**config.mk**
```make
export PLATFORM = ihp-sg13g2
export DESIGN_NAME = div_seq32
export DESIGN_NICKNAME = d
export VERILOG_FILES = /design/src/rtl/div_pkg.sv /design/src/rtl/div_csa32.sv /design/src/rtl/div_seq32.sv
export SDC_FILE = /design/constraint.sdc
export NUM_CORES = 1
export LEC_CHECK = 0
export BUFFER_PORTS_ARGS = -buffer_cell sg13g2_buf_1
export CAP_MARGIN = 25
export CORE_MARGIN = 24
export CORE_UTILIZATION = 40
export DETAILED_ROUTE_END_ITERATION = 10
export HOLD_SLACK_MARGIN = 0.12
export PLACE_DENSITY_LB_ADDON = 0.2
export SLEW_MARGIN = 40
export SYNTH_ARGS = -nofsm -noshare
export SYNTH_HDL_FRONTEND = slang
export SYNTH_SLANG_ARGS = --single-unit
```
**constraint.sdc**
```tcl
create_clock -name clk_i -period 2.61 [get_ports clk_i]
set_input_delay 0 -clock clk_i [delete_from_list [all_inputs] [get_ports clk_i]]
set_output_delay 0 -clock clk_i [all_outputs]
set_load 0.05 [all_outputs]
```
**src/rtl/div_pkg.sv**
```systemverilog
// Shared definitions for the sequential restoring divider.
// Contents: FSM state encoding, datapath/counter widths and the quotient
// returned on a divide-by-zero.
package div_pkg;

  localparam int unsigned DIV_W     = 32;
  localparam int unsigned DIV_CNT_W = 5;

  localparam logic [DIV_W-1:0] ZERO_QUOT = 32'hFFFF_FFFF;

  typedef enum logic [1:0] {
    IDLE = 2'd0,
    CALC = 2'd1,
    DONE = 2'd2
  } div_state_t;

endpackage : div_pkg

```
**src/rtl/div_csa32.sv**
```systemverilog
// One restoring-division step: conditional subtract of B from A.
// Ports:
//   A_i    in  32 : shifted partial remainder
//   B_i    in  32 : divisor
//   Q_o    out 32 : A-B when no borrow, otherwise A unchanged
//   Bo31_o out 1  : borrow out of bit 31 (1 means A < B)
// The subtract is built as four byte slices with a rippled borrow.
module div_csa32
  import div_pkg::*;
(
  input  logic [DIV_W-1:0] A_i,
  input  logic [DIV_W-1:0] B_i,
  output logic [DIV_W-1:0] Q_o,
  output logic             Bo31_o
);

  logic [4:0]       borrow;
  logic [DIV_W-1:0] sub;

  assign borrow[0] = 1'b0;

  for (genvar i = 0; i < 4; i++) begin : g_slice
    logic [8:0] diff;
    // The 9th bit of the widened difference is set exactly when the byte
    // result went negative, i.e. it is the borrow into the next slice.
    assign diff          = {1'b0, A_i[8*i +: 8]} - {1'b0, B_i[8*i +: 8]}
                         - {8'd0, borrow[i]};
    assign sub[8*i +: 8] = diff[7:0];
    assign borrow[i+1]   = diff[8];
  end

  assign Bo31_o = borrow[4];
  assign Q_o    = borrow[4] ? A_i : sub;

endmodule : div_csa32

```
**src/rtl/div_seq32.sv**
```systemverilog
// Sequential unsigned 32/32 restoring divider, one quotient bit per clock.
// Ports:
//   clk_i          in  1  : clock, rising edge
//   rst_i          in  1  : asynchronous active-high reset
//   in_valid_i     in  1  : operands valid
//   in_ready_o     out 1  : block idle and able to accept operands
//   dividend_i     in  32 : dividend N
//   divisor_i      in  32 : divisor D
//   out_valid_o    out 1  : result valid, held until out_ready_i
//   out_ready_i    in  1  : consumer accepts result
//   quotient_o     out 32 : floor(N/D), ZERO_QUOT when D == 0
//   remainder_o    out 32 : N mod D, N when D == 0
//   div_by_zero_o  out 1  : result came from D == 0
// All outputs decode from registered state only; out_ready_i only
// affects the next state.
module div_seq32
  import div_pkg::*;
#(
  parameter logic [DIV_W-1:0] ZERO_QUOT_P = ZERO_QUOT
) (
  input  logic             clk_i,
  input  logic             rst_i,
  input  logic             in_valid_i,
  output logic             in_ready_o,
  input  logic [DIV_W-1:0] dividend_i,
  input  logic [DIV_W-1:0] divisor_i,
  output logic             out_valid_o,
  input  logic             out_ready_i,
  output logic [DIV_W-1:0] quotient_o,
  output logic [DIV_W-1:0] remainder_o,
  output logic             div_by_zero_o
);

  div_state_t           state_q, state_d;
  logic [DIV_CNT_W-1:0] cnt_q, cnt_d;
  logic [DIV_W-1:0]     q_q, q_d;
  logic [DIV_W-1:0]     r_q, r_d;
  logic [DIV_W-1:0]     d_q, d_d;
  logic                 dbz_q, dbz_d;

  logic [DIV_W-1:0]     step_a;
  logic [DIV_W-1:0]     step_r;
  logic                 step_borrow;

  // The partial remainder is always below D, so R[31] is zero before the
  // shift and dropping it loses nothing; no 33rd bit is required.
  assign step_a = {r_q[DIV_W-2:0], q_q[DIV_W-1]};

  div_csa32 u_step (
    .A_i    (step_a),
    .B_i    (d_q),
    .Q_o    (step_r),
    .Bo31_o (step_borrow)
  );

  // NOTE: every signal gets its hold value before the case statement so
  // that no path leaves it unassigned and no latch is inferred.
  always_comb begin
    state_d = state_q;
    cnt_d   = cnt_q;
    q_d     = q_q;
    r_d     = r_q;
    d_d     = d_q;
    dbz_d   = dbz_q;

    unique case (state_q)
      IDLE: begin
        if (in_valid_i) begin
          d_d   = divisor_i;
          cnt_d = DIV_CNT_W'(DIV_W - 1);
          if (divisor_i == '0) begin
            q_d     = ZERO_QUOT_P;
            r_d     = dividend_i;
            dbz_d   = 1'b1;
            state_d = DONE;
          end else begin
            q_d     = dividend_i;
            r_d     = '0;
            dbz_d   = 1'b0;
            state_d = CALC;
          end
        end
      end
      CALC: begin
        q_d   = {q_q[DIV_W-2:0], ~step_borrow};
        r_d   = step_r;
        cnt_d = cnt_q - 1'b1;
        if (cnt_q == '0) state_d = DONE;
      end
      DONE: begin
        if (out_ready_i) state_d = IDLE;
      end
      default: state_d = IDLE;
    endcase
  end

  // NOTE: sequential state uses non-blocking assignments so every flop
  // samples the pre-edge values regardless of statement order.
  always_ff @(posedge clk_i or posedge rst_i) begin
    if (rst_i) begin
      state_q <= IDLE;
      cnt_q   <= '0;
      q_q     <= '0;
      r_q     <= '0;
      d_q     <= '0;
      dbz_q   <= 1'b0;
    end else begin
      state_q <= state_d;
      cnt_q   <= cnt_d;
      q_q     <= q_d;
      r_q     <= r_d;
      d_q     <= d_d;
      dbz_q   <= dbz_d;
    end
  end

  assign in_ready_o    = (state_q == IDLE);
  assign out_valid_o   = (state_q == DONE);
  assign quotient_o    = q_q;
  assign remainder_o   = r_q;
  assign div_by_zero_o = dbz_q;

endmodule : div_seq32

```
==> out/metrics.cfg, run 1 <==
[outcome]
status = finished, violations left
violations = max-fanout violations

[yosys]
ys_seq_area_share_pct = 39.5
ys_seq_elements = 104
syn_inst = 826
synth_nets = 894
synth_top_cell_by_area = dfrbpq_1
synth-simple-area-share_pct = 24.3
synth.top_cell.area_share_pct = 39.5
synthesis.yosys.warnings = 1
synth_top_flop_cell = dfrbpq_1
syn_area_per_cell_sq_um = 15.6
yosys.area_share.xor_xnor_pct = 7.20
synthMuxAreaShare_pct = 5.07
synth_compound_area_share_pct = 15.5
yosysUniqueCellTypes = 36
synth_area_leaders = dfrbpq_1 40%, xnor2_1 5.7%, nor3_1 5.6%
synth_comb_area_leader = simple AND/OR/NAND/NOR gates
synthesis.area_sq_um = 12900

[setup_path]
crit_path_end_kind = register
r2r_end = remainder_o[18]
critical_path_class = register to register
path_max_fanout = 7
cp-start-kind = register
critPathCapture = remainder_o[18]
r2r_slack_ps = 160
cp.arrival_ps = 2640
crit_start = remainder_o[13]
r2r_cells = 16
r2r-start = remainder_o[13]
critPathRequiredTime_ps = 2790

[route]
route.metal3.wl_microns = 14200
wl_metal2_microns = 17300
vias = 6601
wl_metal4_microns = 784
drc = 0
top_layer_used = Metal4
vias_per_cell = 6.17
dr.pass1.iters = 4
drt-initial-drc-count = 269
wl_per_cell_microns = 30.1
wirelength_microns = 32200
ant_nets = 0

[global_routing]
antenna_found_initial = 0
grt.overflow.total = 0
grt_pass1_vias = 6953
grt_max_degree = 17
track_usage_pct = 8.35
grt_pass1_wl_microns = 49200

[die]
rows = 46
core_area_sq_um = 31200
die_x_microns = 228
pin_count = 135
fp.dieH_microns = 228
taps = 0
initial_core_util_pct = 41.3
die_area_sq_um = 51800

[pwr]
clkPwrFrac_pct = 13.0
p_int_mw = 6.65
switching_share_pct = 39.6
power.leakage_nw = 1070
p_comb_share_pct = 50.7
power_density_nw_per_um2 = 709
switching_power_mw = 4.36
p_seq_share_pct = 36.3
vdd_ir_drop_max_mv = 8.85

[clock_network]
cts_buffers = 17
clock_latency_ps = 320
clock_sinks = 104
cts_tree = done
clockBufferDepth = 2
clkTransAtPathRegs_ps = 30
clockRootBuffer = buf_8
cts_max_level = 4

[sta]
hold_viol = 0
tightest_slew_ps = 430
setup_viol = 0
fin_worst_skew_ps = 26.2
maxSlewHeadroom_pct = 82.8
drv_slew = 0
holdWs_ps = 169
fin_crit_sh_pct = 94.0
drv_fanout = 1
timing.fmax_ghz = 0.408
fin_crit_ps = 2450

[placement]
dp_hpwl_microns = 25400
numPortBuffers = 134
gp_congestion = 0.525

[finish]
num-nets-final = 1132
drive_gt1_share_pct = 6.17
syn_to_final_growth_pct = 20.5
diodes = 0
postLayoutCoreUtil_pct = 49.8
fillers = 1876

[min_path]
min_path_type = input pin to register

[run]
drv_cap = 0

## how the worst min path moves through the flow
stage,cells past startpoint,end,from
finish,6,remainder_o[4],in_valid_i
global route,6,remainder_o[6],in_valid_i
CTS,3,quotient_o[21],rst_i
detailed placement,2,d_q[9],divisor_i[9]
global placement,2,d_q[23],divisor_i[23]
floorplan,2,remainder_o[15],dividend_i[15]
## layer usage
metal,track usage (%),vias up
Metal5,0,-
Metal3,13.2,107
Metal4,0.187,0
Metal2,20.9,3042
Metal1,-,3452
## final cells by class
type                    instances  area [sq um]  area share (%)
multi-input cells             624          6720            43.3
clock inverters                 8          43.5           0.280
flip-flops and latches        104          5090            32.8
inverters                      27           147           0.946
repair buffers                290          2790            17.9
clock buffers                  17           749            4.82
## power groups by stage
stage	clock, mW	combinational, mW	sequential (mW)
finish	1.43	5.59	4.00
detailed placement	0	5.47	4.02
global route	1.52	6.11	4.10
global placement	0	5.45	4.01
floorplan	0	4.14	4.49
CTS	1.46	5.57	4.00
## synth_stat cells, types with 24 or more instances
| cell | number |
|---|---|
| xnor2_1 | 51 |
| a21oi_1 | 26 |
| dfrbpq_1 | 104 |
| o21ai_1 | 67 |
| mux2_1 | 36 |
| buf_1 | 40 |
| nand2b_1 | 24 |
| inv_1 | 27 |
| nor3_1 | 79 |
| a22oi_1 | 35 |
| nand2_1 | 31 |
| nor2_1 | 64 |
| a21o_1 | 45 |
## worst max-delay path, stage by stage (launching register included)
cell and delay, ps:
dfrbpq_1 250, xnor2_1 180, buf_2 140, and4_1 150, a221oi_1 40, a21o_1 160, nor2_1 150, a21oi_2 120
nor4_2 150, nor3_1 90, nor4_2 180, a21o_2 210, buf_8 110, buf_1 140, nor2_2 60, xnor2_1 90
o21ai_1 90
## registers in the layout, summed over array words and instances, names as in the netlist
signal and count:
cnt_q 5, div_by_zero_o 1, remainder_o 32, quotient_o 32
d_q 32, state_q 2
## cells in the final DEF, fill, tap and decap left out, drive strengths merged
cell type	n
nand4	11
or3	3
buf	239
nor3	80
and4	3
and2	19
a221oi	12
a21oi	28
or4	3
inv	35
a22oi	35
nand3b	6
nor2	87
nand3	13
nor2b	26
nor4	14
dfrbpq	104
nand2b	29
dlygate4sd3	68
o21ai	67
nand2	31
and3	9
xor2	13
xnor2	51
or2	3
a21o	45
mux2	36
## metrics by stage
stage          TNS (ps)  total power [mW]  instance area [sq um]  setup WS, ps  cells
6_report              0              11.0                  15500           157   1070
5_1_grt            -138              11.7                  15500         -34.2   1070
4_1_cts               0              11.0                  15500          48.1   1064
3_5_place_dp          0              9.49                  13600          65.9    972
3_3_place_gp          0              9.46                  13600           203    972
2_1_floorplan         0              8.63                  12900           222    826
## timing repair
action / in CTS / in global routing
endpoints found under the setup margin: 0 / 26
hold endpoints to repair: 97 / 1
setup buffers: 0 / 5
hold buffers: 67 / 1
resized for setup: 0 / 3
## logic make-up after synthesis
kind of cell              count (synthesis)
xor gates and xnor gates                 64
AOI/OAI and AO/OA                       187
muxes                                    36
buffers and inverters                    98
DFF                                     104
and+or+nand+nor                         337
Note: power is estimated with default switching activity, not from simulation.
==> inputs of run 2 (changes only) <==
--- a/config.mk
+++ b/config.mk
@@ -9,9 +9,11 @@
 export CAP_MARGIN = 25
 export CORE_MARGIN = 24
 export CORE_UTILIZATION = 40
+export CTS_BUF_LIST = sg13g2_buf_4 sg13g2_buf_8
 export DETAILED_ROUTE_END_ITERATION = 10
 export HOLD_SLACK_MARGIN = 0.12
 export PLACE_DENSITY_LB_ADDON = 0.2
+export SKIP_CTS_REPAIR_TIMING = 1
 export SLEW_MARGIN = 40
 export SYNTH_ARGS = -nofsm -noshare
 export SYNTH_HDL_FRONTEND = slang
==> run 2 against run 1 <==
Against the previous run:
- the flow still finishes with violations (max-fanout violations)
- setup slack improved by 23 ps
- sequential share of layout area up 0.88 points
- first-iteration DRC count is 1.5% lower
- sequential power barely moved
- clock skew down 20 ps
- routed wire length is essentially flat
- worst hold slack barely moved
- cell count fell by 0.37%
- largest cell class unchanged
- highest routed layer unchanged
==> out/metrics.cfg, run 2 (synthesis results as in run 1) <==
[outcome]
status = finished, violations left
violations = max-fanout violations

[finish]
drive_gt1_share_pct = 6.00
syn_to_final_growth_pct = 17.3
layout.cells.non_filler = 1066
most-common-layout-cells = 212 x buf_1, 104 x dfrbpq_1, 79 x nor3_1
num-nets-final = 1128
layout_commonest_cell = buf_1
diodes = 0

[setup_path]
cp-start-kind = register
critPathRequiredTime_ps = 2720
critPathMostFrequentCell = o21ai_1
crit_family = simple AND/OR/NAND/NOR gates
slowest_delay_ps = 220
crit_chain = nand2b_2, o21ai_1, a221oi_1, or4_1, a22oi_1, o21ai_1, nor4_2, nor3_1, nor4_2, a21o_2, buf_8, buf_1, nor2_2, xnor2_1, o21ai_1
r2r_slack_ps = 180
r2r-start = remainder_o[17]
cp.arrival_ps = 2540
path_max_fanout = 8
crit_path_end_kind = register
slowest_stage = dfrbpq_1
critPathBufInv = 2
critical_path_class = register to register
r2r_end = remainder_o[18]
r2r_cells = 15

[die]
die_x_microns = 228
fp.dieH_microns = 228
pin_count = 135
taps = 0
die_area_sq_um = 51800
rows = 46
initial_core_util_pct = 41.3
core_area_sq_um = 31200

[clock_network]
clock_sinks = 104
clockRootBuffer = buf_8
cts_buffers = 17
clkTransAtPathRegs_ps = 30
cts_max_level = 4
clockBufferDepth = 2
clock_latency_ps = 240
cts_tree = done

[min_path]
hold_start = in_valid_i
min_path_type = input pin to register
hold_depth = 3
hold_end = d_q[4]

[sta]
setup_viol = 0
fin_crit_sh_pct = 93.1
fin_worst_skew_ps = 6.24
drv_slew = 0
fin_setup_tns_ps = 0
tightest_slew_ps = 435
holdWs_ps = 169
rsz0062_at_grt = true
fin_crit_ps = 2430
timing.fmax_ghz = 0.412
hold_viol = 0
drv_fanout = 1
maxSlewHeadroom_pct = 82.6

[global_routing]
track_usage_pct = 8.09
grt_max_degree = 17
grt_pass1_wl_microns = 47500
antenna_found_initial = 0
grt_pass1_vias = 6658
grt.overflow.total = 0

[route]
drt-initial-drc-count = 265
dr.pass1.iters = 4
vias_per_cell = 6.21
wl_per_cell_microns = 30.2
vias = 6621
drc = 0
ant_nets = 0
wirelength_microns = 32200

[run]
drv_cap = 0

[placement]
dp_hpwl_microns = 25400
numPortBuffers = 134
dp_cells = 972
gp_congestion = 0.525

[pwr]
power.leakage_nw = 1080
vdd_ir_drop_max_mv = 8.89
power_density_nw_per_um2 = 691

==> run 2: changes by cell type in the layout (fill, tap and decap cells not counted), sizes merged <==
cell and change:
dlygate4sd3 -3, buf -1
==> run 2: layout make-up <==
cell class / count / area (sq um)
clock buffers: 17 / 401
clock inverters: 8 / 43.5
fillers: 1910 / 16100
inverters: 27 / 147
multi-input cells: 624 / 6720
flip-flops and latches: 104 / 5090
repair buffers: 286 / 2730
==> run 2: through the flow <==
step | power [mW] | instance area (sq um) | utilization [%] | worst slack (ps)
global placement | 9.46 | 13600 | 43.6 | 203
global route | 11.2 | 15100 | 48.5 | -1.05
CTS | 10.4 | 14000 | 45.0 | 53.0
floorplan | 8.63 | 12900 | - | 222
finish | 10.5 | 15100 | 48.5 | 181
detailed placement | 9.49 | 13600 | 43.6 | 65.9
==> run 2: worst max path at each step <==
stage	start	depth (start not counted)	slack, ps	end
after CTS	remainder_o[17]	15	50	remainder_o[18]
after global routing	remainder_o[17]	15	-1	remainder_o[18]
after global placement	remainder_o[17]	15	200	remainder_o[18]
after detailed placement	remainder_o[17]	15	70	remainder_o[20]
after floorplan	remainder_o[18]	16	220	remainder_o[16]
final	remainder_o[17]	15	180	remainder_o[18]
==> run 2: routing by layer <==
metal | vias to the layer above | wire length [microns] | track usage, %
Metal1 | 3441 | - | -
Metal2 | 3081 | 17200 | 19.8
Metal3 | 99 | 14100 | 13.0
Metal4 | 0 | 865 | 0.187
Metal5 | - | 0 | 0
==> run 2: power by group <==
part	total, mW	internal (mW)	switching, mW
combinational	5.55	2.33	3.22
clock	0.910	0.485	0.424
sequential	4.00	3.36	0.639
total	10.5	6.18	4.28
==> run 2: tightest hold or removal path, delay by kind of cell <==
kind	cells	cell delay, ps
buffers and inverters	1	70
muxes	1	160
and+or+nand+nor	1	140
==> inputs of run 3 (changes only) <==
--- a/config.mk
+++ b/config.mk
@@ -8,8 +8,9 @@
 export BUFFER_PORTS_ARGS = -buffer_cell sg13g2_buf_1
 export CAP_MARGIN = 25
 export CORE_MARGIN = 24
-export CORE_UTILIZATION = 40
+export CORE_UTILIZATION = 50
 export CTS_BUF_LIST = sg13g2_buf_4 sg13g2_buf_8
+export CTS_CLUSTER_SIZE = 5
 export DETAILED_ROUTE_END_ITERATION = 10
 export HOLD_SLACK_MARGIN = 0.12
 export PLACE_DENSITY_LB_ADDON = 0.2
==> run 3 against run 2 <==
Against the previous run:
- the flow still finishes with violations (max-fanout violations)
- global-route usage rose by 0.86 points
- combinational power down 0.9%
- worst hold slack improved by 9.4 ps
- critical path type unchanged
- critical endpoint is now remainder_o[10]
- highest routed layer is now Metal5
==> out/metrics.cfg, run 3 (synthesis results as in run 1) <==
[sta]
maxSlewHeadroom_pct = 82.0
fin_setup_tns_ps = 0
fin_crit_ps = 2400
setup_viol = 0
timing.fmax_ghz = 0.417
fin_crit_sh_pct = 91.8
rsz0062_at_grt = false
hold_viol = 0
tightest_slew_ps = 451
drv_fanout = 1
drv_slew = 0
fin_worst_skew_ps = 5.73

[global_routing]
metal2_usage_pct = 21.0
grt.overflow.total = 0
grt_busiest_layer = Metal2
grtUsagemetal3_pct = 15.4
grt_pass1_wl_microns = 44300
grt_pass1_vias = 6471
grt_use_metal4_pct = 0
antenna_found_initial = 0
grt_max_degree = 17
track_usage_pct = 8.95

[pwr]
power.leakage_nw = 696
vdd_ir_drop_max_mv = 19.1
power_density_nw_per_um2 = 685

[route]
drc = 0
dr.pass1.iters = 5
vias = 6630
wl_per_cell_microns = 28.2
ant_nets = 0
vias_per_cell = 6.21
wirelength_microns = 30100
drt-initial-drc-count = 456

[placement]
gp_congestion = 0.550
dp_hpwl_microns = 23300
numPortBuffers = 134
dp_cells = 976

[clock_network]
clockBufferDepth = 2
clkTransAtPathRegs_ps = 40
cts_max_level = 4
cts_buffers = 17
clockRootBuffer = buf_8
cts_tree = done
clock_latency_ps = 240
clock_sinks = 104

[finish]
num-nets-final = 1130
diodes = 0
layout.cells.non_filler = 1068
postLayoutCoreUtil_pct = 60.9
final-seq-area_sq_um = 5090
layout_commonest_cell = buf_1
drive_gt1_share_pct = 5.81
syn_to_final_growth_pct = 17.4
most-common-layout-cells = 214 x buf_1, 104 x dfrbpq_1, 79 x nor3_1
fillers = 1334
multiInputGateArea_sq_um = 6720

[die]
pin_count = 135
taps = 0
initial_core_util_pct = 51.9
core_area_sq_um = 24800
fp.dieH_microns = 209
die_x_microns = 209
rows = 41
die_area_sq_um = 43500

[run]
drv_cap = 0

[outcome]
violations = max-fanout violations
status = finished, violations left

[setup_path]
critical_path_class = register to register
crit_path_end_kind = register
critPathRequiredTime_ps = 2720
cp-start-kind = register
cp.arrival_ps = 2510
path_max_fanout = 8

[min_path]
min_path_type = input pin to register

==> run 3: changes by cell type in the layout (fill, tap and decap cells not counted) <==
cell,change
a21o_2,-1
a21o_1,+1
buf_8,-1
dlygate4sd3_1,+1
buf_1,+2
==> run 3: cell type report <==
| class | instances | area share, % |
|---|---|---|
| sequential | 104 | 33.7 |
| clock inverter | 8 | 0.288 |
| inverter | 27 | 0.971 |
| clock buffer | 17 | 2.65 |
| timing repair buffer | 288 | 18.0 |
| multi-input combinational | 624 | 44.4 |
==> run 3: metal layers <==
metal	vias up	wire length (microns)	share of wire, %
Metal1	3436	-	-
Metal2	3048	15400	51
Metal3	142	13900	46
Metal4	4	771	2.6
Metal5	-	15	0.050
==> run 3: path summary, 6_finish.rpt <==
check,startpoint,endpoint,slack [ps],cells past startpoint
worst max-delay path,remainder_o[17],remainder_o[10],210,15
worst min-delay path,in_valid_i,quotient_o[0],180,4
worst max register to register,remainder_o[17],remainder_o[10],210,15
worst min register to register,div_by_zero_o,div_by_zero_o,310,1
max in group asynchronous,rst_i,quotient_o[18],1240,6
min in group asynchronous,rst_i,remainder_o[29],490,3
==> run 3: worst max-delay path: stages, from the launching register on <==
cell and delay [ps]:
dfrbpq_1 220, nand2b_2 180, o21ai_1 140, a221oi_1 110, or4_1 220, a22oi_1 120, o21ai_1 120, nor4_2 200
nor3_1 100, nor4_2 190, a21o_2 220, buf_8 120, buf_1 100, nor2_2 50, xnor2_1 90, o21ai_1 90
==> run 3: power breakdown <==
group          total [mW]  internal (mW)  switching, mW
registers            3.97           3.36          0.613
clock network       0.905          0.485          0.420
logic                5.50           2.32           3.18
==> run 3: stage by stage <==
stage / total power, mW / hold WS [ps] / setup WS, ps / area [sq um]
CTS: 10.3 / -61.9 / 146 / 14100
finish: 10.4 / 178 / 213 / 15100
global placement: 9.35 / 202 / 243 / 13600
floorplan: 8.63 / 127 / 222 / 12900
detailed placement: 9.39 / 205 / 166 / 13600
global route: 11.1 / 192 / 21.1 / 15100
